===== src/rtl/dmem_bridge_pkg.sv =====
// dmem_bridge_pkg: shared state encoding and default timeout for the data-memory bridge
package dmem_bridge_pkg;

    typedef enum logic [1:0] {
        ST_IDLE,
        ST_REQ,
        ST_WAIT,
        ST_DONE
    } state_e;

    localparam int DEF_TIMEOUT = 255;

endpackage


===== src/rtl/dmem_timer.sv =====
// dmem_timer: saturating wait-cycle counter with a timeout pulse on its last allowed cycle
module dmem_timer
    import dmem_bridge_pkg::*;
#(
    parameter int MAX = DEF_TIMEOUT,
    localparam int W  = $clog2(MAX + 1)
) (
    input  logic clk_i,
    input  logic rst_ni,
    input  logic clr_i,
    input  logic en_i,
    output logic tmo_o
);

    logic [W-1:0] cnt_q;

    // count enabled cycles from zero, holding at MAX rather than wrapping
    always_ff @(posedge clk_i or negedge rst_ni) begin
        if (!rst_ni) begin
            cnt_q <= '0;
        end else if (clr_i) begin
            cnt_q <= '0;
        end else if (en_i && cnt_q != W'(MAX)) begin
            cnt_q <= cnt_q + W'(1);
        end
    end

    // the cycle that would bring the count to MAX is the last one allowed
    assign tmo_o = en_i && (cnt_q == W'(MAX - 1));

endmodule


===== src/rtl/dmem_bridge.sv =====
// dmem_bridge: MEM-stage load/store to valid/ready memory bus bridge with response timeout
module dmem_bridge
    import dmem_bridge_pkg::*;
#(
    parameter int XLEN    = 32,
    parameter int TIMEOUT = DEF_TIMEOUT
) (
    input  logic            clk_i,
    input  logic            rst_ni,
    input  logic            cpu_load_i,
    input  logic            cpu_store_i,
    input  logic [XLEN-1:0] cpu_addr_i,
    input  logic [XLEN-1:0] cpu_wdata_i,
    output logic [XLEN-1:0] cpu_rdata_o,
    output logic            stall_o,
    output logic            bus_req_valid_o,
    input  logic            bus_req_ready_i,
    output logic            bus_we_o,
    output logic [XLEN-1:0] bus_addr_o,
    output logic [XLEN-1:0] bus_wdata_o,
    input  logic            bus_resp_valid_i,
    input  logic [XLEN-1:0] bus_rdata_i,
    output logic            bus_error_o
);

    state_e          state_q;
    logic [XLEN-1:0] addr_q;
    logic [XLEN-1:0] wdata_q;
    logic [XLEN-1:0] hold_q;
    logic            we_q;
    logic            err_q;
    logic            tmo;

    dmem_timer #(.MAX(TIMEOUT)) u_timer (
        .clk_i  (clk_i),
        .rst_ni (rst_ni),
        .clr_i  (state_q != ST_WAIT),
        .en_i   (state_q == ST_WAIT),
        .tmo_o  (tmo)
    );

    // access sequencer: latch request, present it until accepted, await response or timeout
    always_ff @(posedge clk_i or negedge rst_ni) begin
        if (!rst_ni) begin
            state_q <= ST_IDLE;
            addr_q  <= '0;
            wdata_q <= '0;
            hold_q  <= '0;
            we_q    <= 1'b0;
            err_q   <= 1'b0;
        end else begin
            case (state_q)
                ST_IDLE: if (cpu_load_i || cpu_store_i) begin
                    addr_q  <= cpu_addr_i;
                    wdata_q <= cpu_wdata_i;
                    we_q    <= cpu_store_i;
                    state_q <= ST_REQ;
                end
                ST_REQ: if (bus_req_ready_i) begin
                    if (bus_resp_valid_i) hold_q <= bus_rdata_i;
                    state_q <= bus_resp_valid_i ? ST_DONE : ST_WAIT;
                end
                ST_WAIT: if (bus_resp_valid_i) begin
                    hold_q  <= bus_rdata_i;
                    state_q <= ST_DONE;
                end else if (tmo) begin
                    hold_q  <= '0;
                    err_q   <= 1'b1;
                    state_q <= ST_DONE;
                end
                default: state_q <= ST_IDLE;
            endcase
        end
    end

    // reset gating keeps stall low while the CPU may still be presenting a request
    assign stall_o         = rst_ni && (state_q == ST_REQ || state_q == ST_WAIT ||
                                        (state_q == ST_IDLE && (cpu_load_i || cpu_store_i)));
    assign bus_req_valid_o = state_q == ST_REQ;
    assign bus_we_o        = we_q;
    assign bus_addr_o      = addr_q & ~XLEN'(3);
    assign bus_wdata_o     = wdata_q;
    assign cpu_rdata_o     = hold_q;
    assign bus_error_o     = err_q;

endmodule


===== config.mk =====
export PLATFORM = asap7
export DESIGN_NAME = dmem_bridge
export DESIGN_NICKNAME = d
export VERILOG_FILES = /design/src/rtl/dmem_bridge_pkg.sv /design/src/rtl/dmem_timer.sv /design/src/rtl/dmem_bridge.sv
export SDC_FILE = /design/constraint.sdc
export NUM_CORES = 1
export LEC_CHECK = 0
export ABC_AREA = 0
export BUFFER_PORTS_ARGS = -buffer_cell BUFx4_ASAP7_75t_R
export CAP_MARGIN = 25
export CORE_UTILIZATION = 54
export CORNER = WC
export CTS_CLUSTER_DIAMETER = 8
export DETAILED_ROUTE_END_ITERATION = 8
export PLACE_DENSITY = 0.83
export SLEW_MARGIN = 20
export SYNTH_ARGS = -nofsm -noshare
export SYNTH_HDL_FRONTEND = slang
export SYNTH_SLANG_ARGS = --single-unit

===== constraint.sdc =====
# times in ps, capacitances in fF
create_clock -name clk_i -period 1310 [get_ports clk_i]
set_input_delay 393 -clock clk_i [delete_from_list [all_inputs] [get_ports clk_i]]
set_output_delay 393 -clock clk_i [all_outputs]
set_load 0.5 [all_outputs]

==> impl_results.md, run 1 <==
- DRC Markers: 0
- Post-synth top area share: roughly three fifths
- Die Wd: approximately 13 microns
- Global-route wire length before repair: between 2000 and 2500 microns
- CP Cell Sequence: BUFx4 > AND2x2 > BUFx4
- Via count: between 4000 and 5000
- Post-CTS Setup Bufs: 0
- CP max stage delay: 81 ps
- Critical-path maximum fanout: 56
- Hold Crit Class: register to register
- DP Wirelength: approximately 1100 microns
- Max_slew headroom: between 30% and 40%
- Main flop type after synthesis: DFFASRHQNx1
- Area contributors post-synth: DFFASRHQNx1 (60%), NOR2x1 (8.5%), AO21x1 (8.1%)
- Row count: 41
- Max-cap check violation count: 0
- DR pass1 iterations: 2
- Actual slew at the worst max-slew pin: 213.9 ps
- CP most frequent cell: BUFx4
- Post-synthesis cell type count: 24
- PostCTS Resize Cnt: 0
- Vias in the first global route: approximately 4700
- Skew-Pair Late Insertion Delay: roughly 95 ps
- Clock Tree Buf Depth: 2
- Iter 0 DRT Violations: slightly above 100
- Mapped Cells: 441
- Buffers on Ports: about 200
- YS warnings: 1
- ANT cells: 0
- Setup Skew: 6.871 ps
- Leakage: 937.8 nW
- Setup TNS: 0 ps
- Status: finished, final reports clean
- Vias/cell: about 6.0
- Crit path launch type: primary input
- WL final: 1430 microns
- Data arrival, critical path: 611 ps
- CTS sink count: roughly 110
- Layout cell share with drive strength beyond 1: a little over a third
- Endpoints failing hold: 0
- Count leader, synth: DFFASRHQNx1
- Final critical-path required period: 1004 ps
- Slew Viols, Final: 0
- Post-Syn Area per Cell: 0.1522 sq um
- Largest net degree at the start of global routing: 95
- Num CTS Buffers: 9
- Global placer's final weighted congestion: 0.5417
- Async SR Flop Fraction: 100.0%
- Die area: 172.9 sq um
- Hold buffers post-CTS: 0
- Fmax: 995.7 MHz
- Flops & latches, synth: 106
- Die height: about 13 microns
- CP Class: primary input to output port
- H-tree levels: 3
- Nets: about 830
- Initial Util: 54.52%
- Period utilization: approximately three quarters
- Max IR drop VDD: between 0.002 and 0.003 V
- List of most frequent post-synthesis cells: DFFASRHQNx1 (106), INVx1 (104), NOR2x1 (65)
- M3 WL: between 600 and 700 microns
- DRT antenna net count: 0
- Area growth from synthesis to layout: 41.09%
- CTS clock-pin slew for the worst setup and hold paths: ~42 ps
- Final WS setup: about 300 ps
- Clock root cell: BUFx4
- Final Setup Violations: 0
- Seq/Total Area, Yosys: 59.85%
- Netlist Area Pre-Place: roughly 67 sq um
- DP Worst Slack: between 300 and 400 ps
- Slowest CP cell: BUFx4
- Area leader, netlist: DFFASRHQNx1
- # fillers: 601
- M2 WL: about 480 microns
- Wire per inst: between 1.5 and 2 microns
- Gr usage total: roughly 10%
- PwrDens: between 3000 and 4000 nW/um^2
- Core ar.: between 100 and 150 sq um
- I/O pin total: just over 200
- CTS tree: built
- M4 WL: roughly 130 microns
- Total gr overflow: 0
- CP Capture Type: output port
- RSZ-0062 raised after global routing: no
- WP data required: ~920 ps
==> stage by stage <==
step / cell area, sq um / cells / utilization (%) / total power [W] / hold slack (ps)
6_report: 94.73 / 819 / 76.92 / 0.0003503 / 80.59
3_3_place_gp: 92.32 / 801 / 74.97 / 0.0003060 / 81.01
4_1_cts: 94.08 / 817 / 76.40 / 0.0003490 / 80.62
3_5_place_dp: 92.32 / 801 / 74.97 / 0.0003089 / 80.66
2_1_floorplan: 71.78 / 547 / - / 0.0002386 / 77.55
5_1_grt: 94.73 / 819 / 76.92 / 0.0003643 / 84.62
==> cell type report <==
type | count | area [sq um] | area share [%]
clock buffer | 15 | 1.691 | 1.785
multi-input combinational | 201 | 20.06 | 21.18
timing repair buffer | 202 | 21.05 | 22.23
sequential | 106 | 40.18 | 42.42
tie | 108 | 4.724 | 4.987
inverter | 104 | 4.549 | 4.802
clock inverter | 1 | 0.07290 | 0.07696
tap | 82 | 2.391 | 2.524
==> final timing paths <==
path                                   from         endpoint  slack, ps  depth (start not counted)
worst max-delay path                 rst_ni          stall_o        306                          3
worst min-delay path            bus_error_o      bus_error_o         81                          1
worst max register to register   state_q[0]  bus_wdata_o[28]        689                          7
worst min register to register  bus_error_o      bus_error_o         81                          1
max in group asynchronous            rst_ni        addr_q[9]        779                          2
min in group asynchronous            rst_ni   cpu_rdata_o[3]        323                          1
==> placed cells by master, fill, tap and decap left out, drive strengths merged <==
master and count:
OR2 2, AO22 33, OR3 6, OR4 3, INV 105, BUF 217
TIELO 2, XNOR2 1, NAND2 5, TIEHI 106, AO32 2, DFFASRHQN 106
NOR2 65, XOR2 1, AO21 62, OAI21 3, AND2 3, AOI21 2
OA211 4, OR5 1, AND3 5, OA21 3
==> state kept, by name, indices dropped and copies added, names as in the netlist <==
name           cells
addr_q            30
bus_error_o        1
bus_wdata_o       32
bus_we_o           1
cpu_rdata_o       32
state_q            2
u_timer.cnt_q      8
==> worst max-delay path: cells and delay by family <==
family / cells / cell delay, ps
AND/OR/NAND/NOR: 1 / 69
buffers and inverters: 2 / 121
==> power breakdown <==
group	total [W]	switching (W)	internal (W)
combinational	0.000170	0.0000658	0.000104
clock	0.0000406	0.0000223	0.0000182
sequential	0.000139	0.0000203	0.000119
==> layer usage <==
metal	vias up	global-route usage, %	share of wire, %
M1	1836	-	-
M2	2520	21.59	34
M4	162	2.816	9.1
M5	0	7.913	12
M3	400	18.61	45
M7	-	0	0
M6	0	0	0
==> logic make-up after synthesis <==
group                     count (synthesis)  synth area share (%)
AOI/OAI and AO/OA                       109                 17.57
other                                     2                0.1303
xor gates and xnor gates                  2                0.4777
buffers and inverters                   132                 10.14
and+or+nand+nor                          90                 11.83
DFF                                     106                 59.85
(Power assumes the default switching activity.)
==> inputs of run 2 (changes only) <==
CORE_UTILIZATION = 50   (was 54)
PLACE_DENSITY = 0.77   (was 0.83)
clock period = 925 ps   (was 1310 ps; I/O delays follow)
==> impl_results.md, run 2 (same netlist as run 1, synthesis figures left out) <==
- Die area: 184.6 sq um (was 172.9 sq um)
- Area growth from synthesis to layout: 40.26% (was 41.09%)
- # fillers: 715 (was 601)
- Status: finished, final reports clean (unchanged)
- Vias in the first global route: 4766 (was 4723)
- Row count: 42 (was 41)
- CTS tree: built (unchanged)
- Initial Util: 51.24% (was 54.52%)
- Hold Crit Class: register to register (unchanged)
- Data arrival, critical path: 479 ps (was 611 ps)
- Max_slew headroom: 29.90% (was 33.14%)
- DP Wirelength: 1118 microns (was 1091 microns)
- WL final: 1465 microns (was 1430 microns)
- CTS sink count: 106 (unchanged)
- Net Sw Frac: 31.41% (was 30.96%)
- Global-route wire length before repair: 2303 microns (was 2278 microns)
- Most frequent cells in the layout: BUFx4 (206), DFFASRHQNx1 (106), TIEHIx1 (106) (unchanged)
- Final Cell Area: 94.17 sq um (was 94.73 sq um)
- Period utilization: around four fifths
- Via count: 4852 (was 4918)
- PwrDens: 5228 nW/um^2 (was 3698 nW/um^2)
- Layout cell share with drive strength beyond 1: 35.42% (was 35.69%)
- Skew-Pair Late Insertion Delay: 96 ps (was 95 ps)
- RSZ-0062 raised after global routing: no (unchanged)
- Final critical-path required period: around 760 ps
- WP data required: 648 ps (was 917 ps)
- Clock Tree Buf Depth: 2 (unchanged)
- Endpoints failing hold: 0 (unchanged)
- Clock power share: 11.7% (was 11.6%)
- Fin Hold WS: 80.04 ps (was 80.59 ps)
- Post-CTS Setup Bufs: 0 (unchanged)
- Crit path launch type: primary input (unchanged)
- Layout Utilization: 71.86% (was 76.92%)
- PostCTS Resize Cnt: 0 (unchanged)
- H-tree levels: 3 (unchanged)
- Max-cap check violation count: 0 (unchanged)
- Die Wd: 13.59 microns (was 13.15 microns)
- Global placer's final weighted congestion: 0.5672 (was 0.5417)
- DRC Markers: 0 (unchanged)
- Critical-path maximum fanout: 2 (was 56)
- Buffers on Ports: 197 (unchanged)
- DR pass1 iterations: 4 (was 2)
- Internal power: 0.0003368 W (was 0.0002409 W)
- Area after DPL: 92.42 sq um (was 92.32 sq um)
- Wire per inst: 1.791 microns (was 1.746 microns)
- Fmax: between 1000 and 1500 MHz
- Largest net degree at the start of global routing: 93 (was 95)
- Combinational Power Share: 48.2% (was 48.7%)
- CP Capture Type: output port (unchanged)
- I/O pin total: 202 (unchanged)
- DRT antenna net count: 0 (unchanged)
- Net switching power figure: 0.0001547 W (was 0.0001085 W)
- Max IR drop VDD: 0.001777 V (was 0.002552 V)
- Iter 0 DRT Violations: 147 (was 102)
- Nets: 832 (was 834)
- Hold buffers post-CTS: 0 (unchanged)
- ANT cells: 0 (unchanged)
- Cells after DPL: 803 (was 801)
- Num CTS Buffers: 9 (unchanged)
- Final Setup Violations: 0 (unchanged)
- Setup TNS: 0 ps (unchanged)
- Leakage: 919.0 nW (was 937.8 nW)
- CP Class: primary input to output port (unchanged)
- Final cell count without fillers: 818 (was 819)
- M3 WL: 684 microns (was 649 microns)
- Die height: 13.59 microns (was 13.15 microns)
- Vias/cell: 5.932 (was 6.005)
- CTS clock-pin slew for the worst setup and hold paths: 41 ps (was 42 ps)
- Setup Skew: 6.953 ps (was 6.871 ps)
- Part of the power in registers: 40.1% (was 39.7%)
- M4 WL: 139 microns (was 130 microns)
- Gr usage total: 9.993% (was 10.17%)
- Clock root cell: BUFx4 (unchanged)
- Actual slew at the worst max-slew pin: 224.3 ps (was 213.9 ps)
- Commonest non-fill, non-tap cell in the layout: BUFx4 (unchanged)
- Total gr overflow: 0 (unchanged)
- Core ar.: 131.0 sq um (was 123.1 sq um)
- M2 WL: 455 microns (was 481 microns)
- Slew Viols, Final: 0 (unchanged)
run 2: power groups by stage:
stage	clock network, W	logic [W]	registers (W)
after floorplan	0	0.000142	0.000196
after global placement	0	0.000235	0.000199
after detailed placement	0	0.000238	0.000200
after CTS	0.0000589	0.000239	0.000197
after global routing	0.0000619	0.000251	0.000200
final	0.0000576	0.000238	0.000197
run 2: layer usage:
metal	vias up	global-route usage [%]	part of all wire [%]
M1	1831	-	-
M3	344	19.14	47
M2	2519	19.77	31
M4	158	3.010	9.5
M5	0	7.970	13
M6	0	0	0
M7	-	0	0
run 2: final timing paths:
kind / start / endpoint / slack (ps) / cells after the start
max in group asynchronous: rst_ni / addr_q[17] / 583 / 2
min in group asynchronous: rst_ni / bus_wdata_o[15] / 182 / 1
min: bus_error_o / bus_error_o / 80 / 1
max reg2reg: state_q[0] / bus_wdata_o[19] / 367 / 5
max: cpu_store_i / stall_o / 168 / 5
min reg2reg: bus_error_o / bus_error_o / 80 / 1
run 2: stage by stage:
stage,power (W),worst slack [ps]
2_1_floorplan,0.0003377,154.5
3_3_place_gp,0.0004341,169.3
3_5_place_dp,0.0004382,169.1
4_1_cts,0.0004957,168.3
5_1_grt,0.0005128,162.6
6_report,0.0004924,168.5
run 2: area by class of cell:
class,instances,area (sq um),area share (%)
Sequential cell,106,40.18,42.67
Timing Repair Buffer,200,20.46,21.72
Multi-Input combinational cell,201,20.06,21.30
Clock buffer,12,1.502,1.595
Tap cell,84,2.449,2.601
Clock inverter,3,0.2479,0.2632
Inverter,104,4.549,4.830
Tie cell,108,4.724,5.016
run 2: critical path, cell delays in order:
cell,delay [ps]
BUFx4,35
OA211x2,51
OR3x1,46
AND2x2,30
BUFx4,39
==> inputs of run 3 (changes only) <==
ABC_AREA = 1   (was 0)
CORE_UTILIZATION = 53   (was 50)
PLACE_DENSITY = 0.79   (was 0.77)
clock period = 705 ps   (was 925 ps; I/O delays follow)
==> impl_results.md, run 3 <==
- Flops & latches, synth: 106 (unchanged)
- Max IR drop VDD: 0.003083 V (was 0.001777 V)
- CTS clock-pin slew for the worst setup and hold paths: 43 ps (was 41 ps)
- Commonest non-fill, non-tap cell in the layout: BUFx4 (unchanged)
- Total gr overflow: 0 (unchanged)
- WL final: 1678 microns (was 1465 microns)
- Die height: 14.35 microns (was 13.59 microns)
- Global-route wire length before repair: 2713 microns (was 2303 microns)
- Gr usage total: 10.18% (was 9.993%)
- H-tree levels: 3 (unchanged)
- Count leader, synth: INVx1 (was DFFASRHQNx1)
- Area contributors post-synth: DFFASRHQNx1 (50%), AND2x2 (11%), AO21x1 (7.1%) (was DFFASRHQNx1 (60%), NOR2x1 (8.5%), AO21x1 (8.1%))
- PostCTS Resize Cnt: 0 (unchanged)
- Clock Tree Buf Depth: 2 (unchanged)
- WHS Path Cells: 1 (unchanged)
- Largest net degree at the start of global routing: 65 (was 93)
- Cells after DPL: 923 (was 803)
- Mapped Cells: 556 (was 441)
- Final Cell Area: 107.6 sq um (was 94.17 sq um)
- DRT antenna net count: 0 (unchanged)
- Vias in the first global route: 5437 (was 4766)
- WP data required: 494 ps (was 648 ps)
- CP Class: register to output port (was primary input to output port)
- CTS tree: built (unchanged)
- M4 WL: 159 microns (was 139 microns)
- Max_slew headroom: 20.30% (was 29.90%)
- Post-Syn Area per Cell: 0.1453 sq um (was 0.1522 sq um)
- Status: finished, final reports clean (unchanged)
- CTS sink count: 106 (unchanged)
- Row count: 45 (was 42)
- Hold Crit Class: register to register (unchanged)
- Via count: 5628 (was 4852)
- Area growth from synthesis to layout: 33.13% (was 40.26%)
- FF-to-FF Start: state_q[0] (unchanged)
- Hold EP: bus_error_o (unchanged)
- Post-synthesis cell type count: 26 (was 24)
- M2 WL: 603 microns (was 455 microns)
- Endpoints failing hold: 0 (unchanged)
- Layout cell share with drive strength beyond 1: 43.06% (was 35.42%)
- Layout Utilization: 71.91% (was 71.86%)
- Most frequent cells in the layout: BUFx4 (206), INVx1 (108), DFFASRHQNx1 (106), TIEHIx1 (106), AND2x2 (98) (was BUFx4 (206), DFFASRHQNx1 (106), TIEHIx1 (106))
- Reg2reg path depth: 9 (was 5)
- Sequential cell area: 40.18 sq um (unchanged)
- Final WS setup: 65.83 ps (was 168.5 ps)
- Max-cap check violation count: 0 (unchanged)
- Actual slew at the worst max-slew pin: 255.0 ps (was 224.3 ps)
- Num CTS Buffers: 9 (unchanged)
- Main flop type after synthesis: DFFASRHQNx1 (unchanged)
- CP Capture Type: output port (unchanged)
- Die area: 205.8 sq um (was 184.6 sq um)
- Final critical-path required period: about 640 ps
- DR pass1 iterations: 4 (unchanged)
- Netlist Area Pre-Place: 80.80 sq um (was 67.14 sq um)
- Leakage: 1065 nW (was 919.0 nW)
- Clock root cell: BUFx4 (unchanged)
- M3 WL: 802 microns (was 684 microns)
- Crit path launch type: register (was primary input)
- Wire per inst: 1.785 microns (was 1.791 microns)
- Worst Min Path Start: bus_error_o (unchanged)
- Data arrival, critical path: 428 ps (was 479 ps)
- Multi-input logic area: 32.11 sq um (was 20.06 sq um)
- Global placer's final weighted congestion: 0.5666 (was 0.5672)
- Area after DPL: 105.6 sq um (was 92.42 sq um)
- Final Setup Violations: 0 (unchanged)
- Die Wd: 14.35 microns (was 13.59 microns)
- RSZ-0062 raised after global routing: no (unchanged)
- DP Worst Slack: 112.8 ps (was 169.1 ps)
- Iter 0 DRT Violations: 167 (was 147)
- Async SR Flop Fraction: 100.0% (unchanged)
- Buffers on Ports: 197 (unchanged)
- Critical-path maximum fanout: 6 (was 2)
- DP Wirelength: 1275 microns (was 1118 microns)
- Area leader, netlist: DFFASRHQNx1 (unchanged)
- ANT cells: 0 (unchanged)
- Reg-to-reg slack, setup: 189 ps (was 367 ps)
- YS warnings: 1 (unchanged)
- Seq/Total Area, Yosys: 49.73% (was 59.85%)
- Vias/cell: 5.987 (was 5.932)
- Hold buffers post-CTS: 0 (unchanged)
- Worst reg2reg endpoint: cpu_rdata_o[14] (was bus_wdata_o[19])
- Skew-Pair Late Insertion Delay: 96 ps (about the same)
- Initial Util: 54.02% (was 51.24%)
- PwrDens: 7150 nW/um^2 (was 5228 nW/um^2)
- Post-CTS Setup Bufs: 0 (unchanged)
- I/O pin total: 202 (unchanged)
- Slew Viols, Final: 0 (unchanged)
- List of most frequent post-synthesis cells: INVx1 (109), DFFASRHQNx1 (106), AND2x2 (98) (was DFFASRHQNx1 (106), INVx1 (104), NOR2x1 (65))
- Core ar.: 149.6 sq um (was 131.0 sq um)
- # fillers: 771 (was 715)
- Setup TNS: 0 ps (unchanged)
- Setup Skew: 7.064 ps (was 6.953 ps)
- Period utilization: between 90% and 100%
- Fmax: between 1500 and 2000 MHz
- DRC Markers: 0 (unchanged)
- Final cell count without fillers: 940 (was 818)
- Post-synth top area share: 49.73% (was 59.85%)
- Nets: 948 (was 832)
[run 3: kinds of logic (layout without fill, tap and decap cells)]
group	count (synthesis)	after routing	share of synthesized area, %
XOR/XNOR	1	1	0.1985
AO/OA/AOI/OAI	109	109	13.32
flip-flops	106	106	49.73
buffers and inverters	147	335	10.47
AND/OR/NAND/NOR	191	191	26.18
other	2	108	0.1083
[run 3: layer usage]
metal	GRT usage, %	part of all wire (%)	vias to the layer above
M2	22.75	36	2971
M3	19.52	48	386
M5	4.621	6.7	0
M4	3.388	9.5	129
M7	0	0	-
M6	0	0	0
M1	-	-	2142
[run 3: worst max-delay path by stage]
| stage | end | slack [ps] | from |
|---|---|---|---|
| after CTS | stall_o | 63 | state_q[0] |
| after detailed placement | stall_o | 113 | cpu_store_i |
| after global placement | stall_o | 112 | cpu_store_i |
| final | stall_o | 66 | state_q[0] |
| after floorplan | stall_o | 108 | cpu_load_i |
| after global routing | stall_o | 48 | state_q[0] |
[run 3: layout make-up]
type / count / area share (%)
clock inverters: 2 / 0.1355
well taps: 90 / 2.440
inverters: 113 / 4.730
repair buffers: 207 / 19.79
flip-flops and latches: 106 / 37.35
clock buffers: 13 / 1.315
multi-input cells: 301 / 29.85
tie cells: 108 / 4.391
[run 3: through the flow]
stage,total power [W],hold WS (ps)
after floorplan,0.0005702,78.14
after global placement,0.0006969,82.26
after detailed placement,0.0007040,85.07
after CTS,0.0007736,84.37
after global routing,0.0008012,88.99
final,0.0007692,84.15
[run 3: power by group]
group / internal [W] / switching, W / leakage [nW]
Combinational: 0.000239 / 0.000213 / 798
Clock: 0.0000286 / 0.0000424 / 25.5
Sequential: 0.000226 / 0.0000202 / 241
Total: 0.000493 / 0.000275 / 1070
[run 3: worst max-delay path: stages, from the launching register on]
cell and delay [ps]:
DFFASRHQNx1 133, INVx2 35, NOR2x2 38, NOR2x1 32, INVx1 18, OA21x2 37, BUFx4 39
